--- src/rtl/xike_pkg.sv ---
// rtl/xike_pkg.sv - shared types and defaults for the Xike bank frame counters
// Contents: recording state enum, default parameter values.
package xike_pkg;

  typedef enum logic [1:0] {
    ST_IDLE  = 2'd0,
    ST_ARMED = 2'd1,
    ST_RUN   = 2'd2
  } state_e;

  localparam int NUM_CH_DEF = 32;
  localparam int CH_W_DEF   = 8;
  localparam int CNT_W_DEF  = 32;

endpackage

--- src/rtl/frame_stamp_counter_if.sv ---
// rtl/frame_stamp_counter_if.sv - channel, control and snapshot bundle of frame_stamp_counter
// master: drives ch_idx/ch_valid, rec_start/rec_stop, snap_req/snap_ready; observes counter outputs.
// slave : the counter; drives frame_No, frame_tick, recording, overflow, snap_data, snap_valid.
interface frame_stamp_counter_if
  import xike_pkg::*;
#(
  parameter int CH_W  = CH_W_DEF,
  parameter int CNT_W = CNT_W_DEF
);

  logic [CH_W-1:0]  ch_idx;
  logic             ch_valid;
  logic             rec_start;
  logic             rec_stop;
  logic             snap_req;
  logic             snap_ready;
  logic [CNT_W-1:0] frame_No;
  logic             frame_tick;
  logic             recording;
  logic             overflow;
  logic [CNT_W-1:0] snap_data;
  logic             snap_valid;

  modport master (
    output ch_idx, ch_valid, rec_start, rec_stop, snap_req, snap_ready,
    input  frame_No, frame_tick, recording, overflow, snap_data, snap_valid
  );

  modport slave (
    input  ch_idx, ch_valid, rec_start, rec_stop, snap_req, snap_ready,
    output frame_No, frame_tick, recording, overflow, snap_data, snap_valid
  );

endinterface

--- src/rtl/frame_edge_detect.sv ---
// rtl/frame_edge_detect.sv - single-cycle frame boundary pulse from a channel index stream
// Ports: clk, rst (sync active-high), ch_idx/ch_valid (index stream),
//        boundary (high on the first cycle the index equals NUM_CH).
module frame_edge_detect
  import xike_pkg::*;
#(
  parameter int NUM_CH = NUM_CH_DEF,
  parameter int CH_W   = CH_W_DEF
) (
  input  logic            clk,
  input  logic            rst,
  input  logic [CH_W-1:0] ch_idx,
  input  logic            ch_valid,
  output logic            boundary
);

  localparam logic [CH_W-1:0] END_IDX = CH_W'(NUM_CH);

  logic match;
  logic match_d;
  logic match_q;

  assign match   = ch_valid && (ch_idx == END_IDX);
  assign match_d = match;

  always_ff @(posedge clk) begin
    if (rst) match_q <= 1'b0;
    else     match_q <= match_d;
  end

  // Rising edge of match: an index held for several cycles yields one boundary.
  assign boundary = match && !match_q;

endmodule

--- src/rtl/frame_stamp_counter.sv ---
// rtl/frame_stamp_counter.sv - record-window frame counter with wrap flag and snapshot port
// Ports: clk, rst (sync active-high), bus (slave modport): channel index stream,
//        rec_start/rec_stop pulses, snap_req/snap_ready handshake, live count,
//        frame_tick, recording, overflow, snap_data/snap_valid. All outputs registered.
module frame_stamp_counter
  import xike_pkg::*;
#(
  parameter int NUM_CH = NUM_CH_DEF,
  parameter int CH_W   = CH_W_DEF,
  parameter int CNT_W  = CNT_W_DEF
) (
  input  logic                  clk,
  input  logic                  rst,
  frame_stamp_counter_if.slave  bus
);

  state_e           state_q, state_d;
  logic [CNT_W-1:0] frame_no_q, frame_no_d;
  logic             tick_q, tick_d;
  logic             ovf_q, ovf_d;
  logic [CNT_W-1:0] snap_data_q, snap_data_d;
  logic             snap_valid_q, snap_valid_d;
  logic             boundary;

  frame_edge_detect #(
    .NUM_CH (NUM_CH),
    .CH_W   (CH_W)
  ) u_edge (
    .clk      (clk),
    .rst      (rst),
    .ch_idx   (bus.ch_idx),
    .ch_valid (bus.ch_valid),
    .boundary (boundary)
  );

  always_comb begin
    state_d      = state_q;
    frame_no_d   = frame_no_q;
    tick_d       = 1'b0;
    ovf_d        = ovf_q;
    snap_data_d  = snap_data_q;
    snap_valid_d = snap_valid_q;

    // Stop beats start beats boundary; stop never clears the count.
    if (bus.rec_stop) begin
      state_d = ST_IDLE;
    end else if (bus.rec_start) begin
      state_d    = ST_ARMED;
      frame_no_d = '0;
      ovf_d      = 1'b0;
    end else if (boundary) begin
      case (state_q)
        ST_ARMED: state_d = ST_RUN;
        ST_RUN: begin
          frame_no_d = frame_no_q + CNT_W'(1);
          tick_d     = 1'b1;
          if (frame_no_q == '1) ovf_d = 1'b1;
        end
        default: ;
      endcase
    end

    // Capture uses the pre-increment count; requests are ignored while a
    // snapshot is pending, including in the cycle it is accepted.
    if (snap_valid_q) begin
      if (bus.snap_ready) snap_valid_d = 1'b0;
    end else if (bus.snap_req) begin
      snap_data_d  = frame_no_q;
      snap_valid_d = 1'b1;
    end
  end

  always_ff @(posedge clk) begin
    if (rst) begin
      state_q      <= ST_IDLE;
      frame_no_q   <= '0;
      tick_q       <= 1'b0;
      ovf_q        <= 1'b0;
      snap_data_q  <= '0;
      snap_valid_q <= 1'b0;
    end else begin
      state_q      <= state_d;
      frame_no_q   <= frame_no_d;
      tick_q       <= tick_d;
      ovf_q        <= ovf_d;
      snap_data_q  <= snap_data_d;
      snap_valid_q <= snap_valid_d;
    end
  end

  assign bus.frame_No   = frame_no_q;
  assign bus.frame_tick = tick_q;
  assign bus.recording  = (state_q != ST_IDLE);
  assign bus.overflow   = ovf_q;
  assign bus.snap_data  = snap_data_q;
  assign bus.snap_valid = snap_valid_q;

endmodule

--- src/flat_wrapper.sv ---
// flat-port wrapper written by rule: the top's interface ports become plain ports
module frame_stamp_counter_flat import xike_pkg::*;
#(
  parameter int NUM_CH = NUM_CH_DEF,
  parameter int CH_W   = CH_W_DEF,
  parameter int CNT_W  = CNT_W_DEF
)
  (clk, rst, bus_ch_idx, bus_ch_valid, bus_rec_start, bus_rec_stop, bus_snap_req, bus_snap_ready, bus_frame_No, bus_frame_tick, bus_recording, bus_overflow, bus_snap_data, bus_snap_valid);
  frame_stamp_counter_if #(.CH_W(CH_W), .CNT_W(CNT_W)) bus_i ();
  input  logic clk;
  input  logic rst;
  input wire logic [$bits(bus_i.ch_idx)-1:0] bus_ch_idx;
  input wire logic [$bits(bus_i.ch_valid)-1:0] bus_ch_valid;
  input wire logic [$bits(bus_i.rec_start)-1:0] bus_rec_start;
  input wire logic [$bits(bus_i.rec_stop)-1:0] bus_rec_stop;
  input wire logic [$bits(bus_i.snap_req)-1:0] bus_snap_req;
  input wire logic [$bits(bus_i.snap_ready)-1:0] bus_snap_ready;
  output wire logic [$bits(bus_i.frame_No)-1:0] bus_frame_No;
  output wire logic [$bits(bus_i.frame_tick)-1:0] bus_frame_tick;
  output wire logic [$bits(bus_i.recording)-1:0] bus_recording;
  output wire logic [$bits(bus_i.overflow)-1:0] bus_overflow;
  output wire logic [$bits(bus_i.snap_data)-1:0] bus_snap_data;
  output wire logic [$bits(bus_i.snap_valid)-1:0] bus_snap_valid;
  assign bus_i.ch_idx = bus_ch_idx;
  assign bus_i.ch_valid = bus_ch_valid;
  assign bus_i.rec_start = bus_rec_start;
  assign bus_i.rec_stop = bus_rec_stop;
  assign bus_i.snap_req = bus_snap_req;
  assign bus_i.snap_ready = bus_snap_ready;
  assign bus_frame_No = bus_i.frame_No;
  assign bus_frame_tick = bus_i.frame_tick;
  assign bus_recording = bus_i.recording;
  assign bus_overflow = bus_i.overflow;
  assign bus_snap_data = bus_i.snap_data;
  assign bus_snap_valid = bus_i.snap_valid;
  frame_stamp_counter #(.NUM_CH(NUM_CH), .CH_W(CH_W), .CNT_W(CNT_W)) u_core (.clk(clk), .rst(rst), .bus(bus_i));
endmodule
--- config.mk ---
export PLATFORM = ihp-sg13g2
export DESIGN_NAME = frame_stamp_counter_flat
export DESIGN_NICKNAME = d
export VERILOG_FILES = /design/src/rtl/xike_pkg.sv /design/src/rtl/frame_stamp_counter_if.sv /design/src/rtl/frame_edge_detect.sv /design/src/rtl/frame_stamp_counter.sv /design/src/flat_wrapper.sv
export SDC_FILE = /design/constraint.sdc
export NUM_CORES = 1
export LEC_CHECK = 0
export BUFFER_PORTS_ARGS = -buffer_cell sg13g2_buf_2
export CAP_MARGIN = 20
export CELL_PAD_IN_SITES_DETAIL_PLACEMENT = 1
export CELL_PAD_IN_SITES_GLOBAL_PLACEMENT = 2
export CORE_UTILIZATION = 25
export DETAILED_ROUTE_END_ITERATION = 16
export GPL_ROUTABILITY_DRIVEN = 1
export PLACE_DENSITY_LB_ADDON = 0.1
export SLEW_MARGIN = 5
export SYNTH_ARGS = -nofsm -noshare
export SYNTH_HDL_FRONTEND = slang
export SYNTH_SLANG_ARGS = --single-unit
--- constraint.sdc ---
create_clock -name clk -period 3.6 [get_ports clk]
set_clock_uncertainty 0.15 [all_clocks]
set_input_delay 0.9 -clock clk [delete_from_list [all_inputs] [get_ports clk]]
set_output_delay 0.9 -clock clk [all_outputs]
set_load 0.02 [all_outputs]
==> results.py, run 1 <==
metrics = {
    "sta": {
        "fin_crit_sh_pct": 64.2,
        "setup_violations": 0,
        "post-route-min-period_ns": 2.31,
        "finalSetupTns_ns": 0,
        "finalHoldViolations": 0,
        "slew_viol_final": 0,
        "rsz0062_at_grt": "no",
        "slew_headroom_pct": 81.2,
        "drv_fanout": 1,
        "worst_pin_slew_ns": 0.471,
        "fmax_ghz": 0.433,
    },
    "clock_network": {
        "cts_sinks": 70,
        "numCtsBuffers": 17,
        "cts_htree_levels": 4,
        "cts_resized": 0,
        "cts_tree": "built",
        "clock_latency_ns": 0.30,
        "holdBufCountCts": 0,
        "clockBufferDepth": 2,
        "clk_pin_slew_ns": 0.03,
        "cts_setup_buffers": 0,
        "cts_root_buf": "buf_8",
    },
    "min_path": {
        "min_from": "u_core.bus.snap_data[15]$_SDFFE_PP0P_",
        "worstHoldPathCells": 2,
        "hp-class": "flop to flop",
        "min_to": "u_core.bus.snap_data[15]$_SDFFE_PP0P_",
    },
    "critical_path": {
        "r2r_end": "u_core.bus.frame_No[22]$_SDFFE_PP0P_",
        "endpoint_kind": "flop",
        "reg2reg_setup_slack_ns": 1.66,
        "cp_max_fo": 8,
        "critPathKind": "input port to flop",
        "worst_r2r_path_depth": 5,
        "r2r-start": "u_core.bus.frame_No[3]$_SDFFE_PP0P_",
        "worstPathRequired_ns": 3.63,
        "arrival_ns": 2.34,
        "start_kind": "input port",
    },
    "synthesis": {
        "yosysTopAreaCell": "dfrbpq_1",
        "synth_top_area_share_pct": 52.9,
        "yosysUniqueCellTypes": 31,
        "post-synth-top-count-cell": "nand2_1",
        "synth.area.top_cells": "dfrbpq_1, nand2_1, a21oi_1",
        "synthesis.area_um2": 6480,
        "ys_ff_latch": 70,
        "ys_top_cells_by_count": "nand2_1, dfrbpq_1, a21oi_1",
        "synthFlopType": "dfrbpq_1",
        "syn_area_per_cell_um2": 17.0,
        "ys_warn_count": 1,
        "postSynthCellCount": 381,
        "yosysSeqAreaShare_pct": 52.9,
    },
    "route": {
        "wl_metal2_um": 8240,
        "dr_wl_metal4_um": 53,
        "drt-total-wl_um": 14900,
        "via_per_inst": 5.40,
        "drt.antenna.violating_nets": 0,
        "wl_metal3_um": 6650,
        "drcViolationCount": 0,
        "avgRoutedWirePerCell_um": 26.5,
        "dr.first_iter.drc_count": 104,
        "vias": 3052,
        "dr.pass1.iters": 4,
    },
    "power": {
        "power.density_nw_per_um2": 243,
        "leakage_nw": 1050,
        "peakVddDrop_mv": 5.19,
    },
    "floorplanning": {
        "die_area_um2": 38400,
        "ioPinCount": 83,
        "die_h_um": 196,
        "start_util_pct": 25.5,
        "tap_cells": 0,
        "rows": 42,
        "core_area_um2": 25500,
        "die_w_um": 196,
    },
    "finish": {
        "drive_gt1_share_pct": 21.1,
        "antenna_cells": 0,
        "syn_to_final_growth_pct": 31.8,
        "final_core_util_pct": 33.6,
        "nets": 572,
    },
    "outcome": {
        "violations": "fanout limit",
        "outcome": "finished, violations left",
    },
    "grt": {
        "globalRouteTotalUtil_pct": 5.50,
        "grt_pass1_wl_um": 23700,
        "antenna_found_initial": 0,
        "grt_max_degree": 17,
        "first_global_vias": 3371,
        "grt_overflow_total": 0,
    },
    "run": {
        "drv_cap": 0,
    },
    "placed_design": {
        "place.gp.congestion": 0.535,
        "port_buffers": 82,
        "dpl.hpwl_um": 11700,
    },
}
layer usage:
metal	vias up	part of all wire [%]	GRT usage [%]
Metal1	1660	-	-
Metal2	1378	55	13.7
Metal3	14	45	8.87
Metal4	0	0.35	0
Metal5	-	0	0
placed cells by master, fill, tap and decap left out, types with 3 or more instances in the layout:
cell type	n
o21ai_1	6
buf_16	16
nand4_1	9
nand3_1	16
buf_1	27
tiehi	70
a22oi_1	4
or2_1	3
nand2b_1	3
nor2_1	27
nor3_1	3
a21o_1	3
nand2_1	73
a21oi_1	46
or4_1	5
and2_1	23
nor4_2	6
nand3b_1	3
inv_1	20
buf_2	83
dfrbpq_1	70
nor3_2	11
mux2_1	20
and4_1	5
nor2b_1	5
sequential cells by signal, indices dropped and copies added, names as in the netlist:
name / count
u_core.bus.frame_No: 32
u_core.bus.frame_tick: 1
u_core.bus.overflow: 1
u_core.bus.snap_data: 32
u_core.bus.snap_valid: 1
u_core.state_q: 2
u_core.u_edge.match_q: 1
kinds of logic (layout without fill, tap and decap cells):
kind of cell / count (synthesis) / after routing / synth area share [%]
AOI/OAI and AO/OA: 60 / 60 / 8.76
buffers and inverters: 32 / 147 / 3.81
DFF: 70 / 70 / 52.9
other: 1 / 70 / 0.112
and+or+nand+nor: 198 / 198 / 28.8
muxes: 20 / 20 / 5.60
where the power goes:
| part | internal (mW) | switching [mW] |
|---|---|---|
| Clock | 0.672 | 0.284 |
| Sequential | 1.06 | 0.00163 |
| Combinational | 0.0153 | 0.0463 |
| Total | 1.74 | 0.332 |
final cells by class:
cell class                 instances  area [um^2]
clock buffer                      17          749
clock inverter                    10         54.4
fill                            1847        16900
inverter                          10         54.4
multi-input combinational        278         2800
sequential                        70         3430
tie                               70          508
timing repair buffer             110          949
through the flow:
| step | hold slack [ns] | instance area [um^2] | power [mW] | worst slack, ns | std cells |
|---|---|---|---|---|---|
| floorplan | 0.151 | 6990 | 1.11 | 1.39 | 450 |
| global placement | 0.136 | 7740 | 1.13 | 0.972 | 538 |
| global route | 0.163 | 8550 | 2.15 | 1.21 | 565 |
| CTS | 0.150 | 8550 | 2.11 | 1.29 | 565 |
| finish | 0.145 | 8550 | 2.08 | 1.29 | 565 |
| detailed placement | 0.142 | 7740 | 1.13 | 0.957 | 538 |
worst max-delay path by stage:
stage             startpoint                                   end  slack [ns]
2_1_floorplan  bus_ch_idx[6]  u_core.bus.frame_No[27]$_SDFFE_PP0P_        1.39
3_3_place_gp   bus_ch_idx[6]  u_core.bus.frame_No[11]$_SDFFE_PP0P_        0.97
3_5_place_dp   bus_ch_idx[6]  u_core.bus.frame_No[11]$_SDFFE_PP0P_        0.96
4_1_cts        bus_ch_idx[6]  u_core.bus.frame_No[11]$_SDFFE_PP0P_        1.29
5_1_grt        bus_ch_idx[6]  u_core.bus.frame_No[11]$_SDFFE_PP0P_        1.21
6_report       bus_ch_idx[6]  u_core.bus.frame_No[11]$_SDFFE_PP0P_        1.29
critical path: stages:
cell and delay (ns):
buf_2 0.06, or4_1 0.21, nor4_2 0.29, a21oi_2 0.19, buf_1 0.20, buf_1 0.18
nor4_2 0.12, mux2_1 0.18
Power figures use the tool's default switching activity.
==> run 2: changes to the inputs <==
==> constraint.sdc (replaced) <==
create_clock -name clk -period 2.1 [get_ports clk]
set_clock_uncertainty 0.15 [all_clocks]
set_input_delay 0.525 -clock clk [delete_from_list [all_inputs] [get_ports clk]]
set_output_delay 0.525 -clock clk [all_outputs]
set_load 0.02 [all_outputs]
==> run 2 against run 1 <==
- the run still ends with fanout limit unresolved
- worst setup slack worse by 0.88 ns
- clock power up 72%
- sequential share of layout area down 0.55 points
- cell count up 2.3%
- non-clock buffer count up 13
- via count down 0.52%
- design area up 1.4%
- clock-buffer cell count unchanged
- first-iteration DRC count unchanged
- register-to-register slack worse by 1.2 ns
- critical path depth unchanged
==> results.py, run 2 (synthesis gave the netlist of run 1 again) <==
metrics = {
    "floorplanning": {
        "core_area_um2": 25500,
        "die_area_um2": 38400,
        "die_w_um": 196,
        "ioPinCount": 83,
        "die_h_um": 196,
        "rows": 42,
        "tap_cells": 0,
        "start_util_pct": 25.5,
    },
    "sta": {
        "setup_violations": 0,
        "worst_pin_slew_ns": 0.335,
        "drv_fanout": 1,
        "fin_crit_sh_pct": 80.3,
        "finalSetupTns_ns": 0,
        "post-route-min-period_ns": 1.69,
        "rsz0062_at_grt": "no",
        "slew_headroom_pct": 86.6,
        "finalHoldViolations": 0,
        "slew_viol_final": 0,
        "fin_ws_ns": 0.413,
        "fmax_ghz": 0.593,
    },
    "route": {
        "dr.pass1.iters": 4,
        "vias": 3036,
        "via_per_inst": 5.25,
        "dr.first_iter.drc_count": 104,
        "drt.antenna.violating_nets": 0,
        "drt-total-wl_um": 15400,
        "drcViolationCount": 0,
        "avgRoutedWirePerCell_um": 26.7,
    },
    "outcome": {
        "outcome": "finished, violations left",
        "violations": "fanout limit",
    },
    "clock_network": {
        "cts_sinks": 70,
        "clockBufferDepth": 2,
        "clk_pin_slew_ns": 0.03,
        "clock_latency_ns": 0.30,
        "cts_root_buf": "buf_8",
        "numCtsBuffers": 17,
        "holdBufCountCts": 0,
        "cts_resized": 0,
        "cts_htree_levels": 4,
        "cts_setup_buffers": 0,
        "cts_tree": "built",
    },
    "grt": {
        "grt_overflow_total": 0,
        "antenna_found_initial": 0,
        "grt_max_degree": 17,
        "globalRouteTotalUtil_pct": 5.62,
        "grt_pass1_wl_um": 23900,
        "first_global_vias": 3402,
    },
    "critical_path": {
        "path_cells": "buf_2 -> or4_1 -> nor4_2 -> a21oi_2 -> buf_4 -> buf_2 -> nor3_2 -> mux2_1",
        "critPathKind": "input port to flop",
        "critical_path.top_delay_family": "simple AND/OR/NAND/NOR gates",
        "arrival_ns": 1.72,
        "start_kind": "input port",
        "worstPathRequired_ns": 2.13,
        "reg2reg_setup_slack_ns": 0.41,
        "cp_max_fo": 7,
        "max_stage_delay_ns": 0.21,
        "critPathSlowestCell": "or4_1",
        "endpoint_kind": "flop",
        "cpMostUsedCell": "buf_2",
        "path_buf_inv": 3,
    },
    "power": {
        "leakage_nw": 1040,
        "power.density_nw_per_um2": 412,
        "peakVddDrop_mv": 12.3,
    },
    "run": {
        "drv_cap": 0,
    },
    "placed_design": {
        "place.gp.congestion": 0.535,
        "port_buffers": 82,
        "dpl.hpwl_um": 12100,
        "pre_cts_ws_ns": 0.0758,
    },
    "finish": {
        "drive_gt1_share_pct": 21.5,
        "fillers": 1854,
        "layout_commonest_cell": "buf_2",
        "final_cell_mix": "buf_2, nand2_1, dfrbpq_1, tiehi, a21oi_1",
        "syn_to_final_growth_pct": 33.6,
        "nets": 585,
        "antenna_cells": 0,
    },
    "min_path": {
        "hp-class": "flop to flop",
    },
}
## run 2: metal layers
layer	wire, um	GRT usage [%]
Metal5	0	0
Metal4	93	0
Metal3	6750	8.83
Metal2	8560	14.2
## run 2: power by group
part / internal [mW] / switching (mW) / total (mW)
Combinational: 0.0309 / 0.0825 / 0.113
Clock: 1.15 / 0.493 / 1.65
Sequential: 1.81 / 0.00278 / 1.81
Total: 2.99 / 0.579 / 3.57
## run 2: layout make-up
class | instances | area (um^2) | share of cell area (%)
clock buffers | 17 | 749 | 8.65
clock inverters | 10 | 54.4 | 0.628
inverters | 10 | 54.4 | 0.628
multi-input cells | 278 | 2800 | 32.3
flip-flops and latches | 70 | 3430 | 39.6
tie cells | 70 | 508 | 5.86
repair buffers | 123 | 1070 | 12.3
## run 2: worst reg2reg max path, stage by stage, from the launching register on
cell and delay (ns):
dfrbpq_1 0.24, nand3_1 0.24, nor4_2 0.32, nand2_2 0.27, nor3_2 0.16, mux2_1 0.18
## run 2: final timing paths
check	from	end	cells after the start
max	bus_ch_idx[6]	u_core.bus.frame_No[4]$_SDFFE_PP0P_	8
min	u_core.bus.snap_data[19]$_SDFFE_PP0P_	u_core.bus.snap_data[19]$_SDFFE_PP0P_	2
max reg2reg	u_core.bus.frame_No[2]$_SDFFE_PP0P_	u_core.bus.frame_No[31]$_SDFFE_PP0P_	5
min reg2reg	u_core.bus.snap_data[19]$_SDFFE_PP0P_	u_core.bus.snap_data[19]$_SDFFE_PP0P_	2
## run 2: through the flow
stage	area, um^2	total power [mW]	utilization (%)	std cells	hold WS, ns
floorplan	6990	1.89	-	450	0.151
global placement	7860	1.94	30.9	551	0.135
detailed placement	7860	1.94	30.9	551	0.142
CTS	8670	3.62	34.0	578	0.150
global route	8670	3.69	34.0	578	0.164
finish	8670	3.57	34.0	578	0.145
==> run 3: changes to the inputs <==
==> constraint.sdc (replaced) <==
create_clock -name clk -period 1.5 [get_ports clk]
set_clock_uncertainty 0.15 [all_clocks]
set_input_delay 0.375 -clock clk [delete_from_list [all_inputs] [get_ports clk]]
set_output_delay 0.375 -clock clk [all_outputs]
set_load 0.02 [all_outputs]
==> run 3 against run 2 <==
- the flow still finishes with violations (fanout limit)
- via count rose by 3.3%
- global-route usage barely moved
- clock-buffer cell count unchanged
- die area did not move
- non-clock buffer count grew 46
- first-iteration DRC count is 22% lower
- highest routed layer unchanged
- hold slack got worse by 0.053 ns
- core utilization is 1.9 points higher
- critical path depth is the same
- combinational power up 55%
- largest cell class unchanged
==> results.py, run 3 (synthesis gave the netlist of run 1 again) <==
metrics = {
    "sta": {
        "post-route-min-period_ns": 1.45,
        "whs_ns": 0.0924,
        "slew_headroom_pct": 89.5,
        "rsz0062_at_grt": "yes",
        "finalSetupTns_ns": 0,
        "finalHoldViolations": 0,
        "fin_ws_ns": 0.0540,
        "worst_pin_slew_ns": 0.263,
        "fin_crit_sh_pct": 96.4,
        "slew_viol_final": 0,
        "drv_fanout": 1,
        "setup_violations": 0,
        "fmax_ghz": 0.692,
    },
    "power": {
        "p_sw_mw": 0.814,
        "p_clk_share_pct": 46.0,
        "p_int_mw": 4.20,
        "power.total_mw": 5.02,
        "leakage_nw": 1010,
        "power.density_nw_per_um2": 549,
        "combPwrFrac_pct": 3.5,
        "sw_frac_of_total_pct": 16.2,
        "pwr-share-seq_pct": 50.5,
        "peakVddDrop_mv": 26.8,
    },
    "clock_network": {
        "clock_latency_ns": 0.30,
        "cts_htree_levels": 4,
        "cts_sinks": 70,
        "clk_pin_slew_ns": 0.03,
        "holdBufCountCts": 0,
        "cts_tree": "built",
        "cts_root_buf": "buf_8",
        "numCtsBuffers": 17,
        "clockBufferDepth": 2,
    },
    "min_path": {
        "min_from": "bus_rec_stop",
        "min_to": "u_core.state_q[0]$_SDFFE_PP0P_",
        "hp-class": "input port to flop",
        "worstHoldPathCells": 2,
    },
    "finish": {
        "fillers": 1849,
        "antenna_cells": 0,
        "final_core_util_pct": 35.9,
        "final_cell_mix": "buf_2, nand2_1, dfrbpq_1, tiehi, buf_1",
        "fin_area_um2": 9140,
        "drive_gt1_share_pct": 23.9,
        "nets": 631,
        "syn_to_final_growth_pct": 40.9,
        "multi_input_comb_area_um2": 2830,
        "layout_commonest_cell": "buf_2",
        "seq_area_um2": 3430,
        "fin_cells": 624,
    },
    "critical_path": {
        "start_kind": "input port",
        "cp_max_fo": 8,
        "r2r_end": "u_core.bus.frame_No[26]$_SDFFE_PP0P_",
        "arrival_ns": 1.48,
        "r2r-start": "u_core.bus.frame_No[19]$_SDFFE_PP0P_",
        "critPathKind": "input port to flop",
        "endpoint_kind": "flop",
        "reg2reg_setup_slack_ns": 0.06,
        "worst_r2r_path_depth": 6,
        "worstPathRequired_ns": 1.53,
    },
    "grt": {
        "globalRouteTotalUtil_pct": 5.65,
        "grt_pass1_wl_um": 24400,
        "grt_max_degree": 17,
        "grt_overflow_total": 0,
        "first_global_vias": 3513,
        "antenna_found_initial": 0,
    },
    "floorplanning": {
        "ioPinCount": 83,
        "tap_cells": 0,
        "die_area_um2": 38400,
        "die_w_um": 196,
        "die_h_um": 196,
        "rows": 42,
        "start_util_pct": 25.5,
        "core_area_um2": 25500,
    },
    "placed_design": {
        "place.gp.congestion": 0.536,
        "place_area_um2": 8240,
        "pre_cts_ws_ns": -0.284,
        "dp_cells": 590,
        "port_buffers": 82,
        "dpl.hpwl_um": 12200,
    },
    "route": {
        "wl_metal3_um": 6780,
        "drt-total-wl_um": 15500,
        "drt.antenna.violating_nets": 0,
        "via_per_inst": 5.03,
        "dr.pass1.iters": 4,
        "dr.first_iter.drc_count": 81,
        "wl_metal2_um": 8650,
        "dr_wl_metal4_um": 77,
        "vias": 3137,
        "drcViolationCount": 0,
        "avgRoutedWirePerCell_um": 24.9,
    },
    "outcome": {
        "violations": "fanout limit",
        "outcome": "finished, violations left",
    },
    "run": {
        "drv_cap": 0,
    },
}
run 3: worst max path at each step:
stage / slack (ns) / endpoint / cells after the start / from
floorplan: -0.18 / u_core.bus.frame_No[11]$_SDFFE_PP0P_ / 6 / bus_ch_idx[6]
global placement: -0.27 / u_core.bus.frame_No[28]$_SDFFE_PP0P_ / 7 / bus_ch_idx[6]
detailed placement: -0.28 / u_core.bus.frame_No[28]$_SDFFE_PP0P_ / 7 / bus_ch_idx[6]
CTS: 0.02 / u_core.bus.frame_No[28]$_SDFFE_PP0P_ / 5 / u_core.bus.frame_No[6]$_SDFFE_PP0P_
global route: -0.03 / u_core.bus.frame_No[26]$_SDFFE_PP0P_ / 6 / u_core.bus.frame_No[19]$_SDFFE_PP0P_
finish: 0.05 / u_core.bus.frame_No[3]$_SDFFE_PP0P_ / 8 / bus_ch_idx[6]
run 3: area by class of cell:
class | count | share of cell area, %
repair buffers | 169 | 16.6
multi-input cells | 278 | 31.0
inverters | 10 | 0.596
tie cells | 70 | 5.56
clock inverters | 10 | 0.596
flip-flops and latches | 70 | 37.5
clock buffers | 17 | 8.20
run 3: timing repair:
item / 4_1_cts / 5_1_grt
setup endpoints to repair: 3 / 18
resized for setup: 0 / 6
setup buffers: 3 / 4
pin swaps: 0 / 4
run 3: critical path, cell delays in order:
cell and delay [ns]:
buf_2 0.06, or4_1 0.21, nor4_2 0.21, a21oi_2 0.14, buf_4 0.13, buf_1 0.10
nor3_2 0.08, mux2_1 0.18
run 3: power groups by stage:
stage / combinational (mW) / clock [mW] / sequential (mW)
after floorplan: 0.0931 / 0 / 2.56
final: 0.175 / 2.31 / 2.54
after global placement: 0.176 / 0 / 2.56
after CTS: 0.177 / 2.37 / 2.53
after detailed placement: 0.176 / 0 / 2.56
after global routing: 0.201 / 2.45 / 2.53
run 3: metal layers:
layer   share of wire, %  global-route usage [%]
Metal3                44                    9.12
Metal5                 0                       0
Metal4              0.50                       0
Metal2                56                    14.0
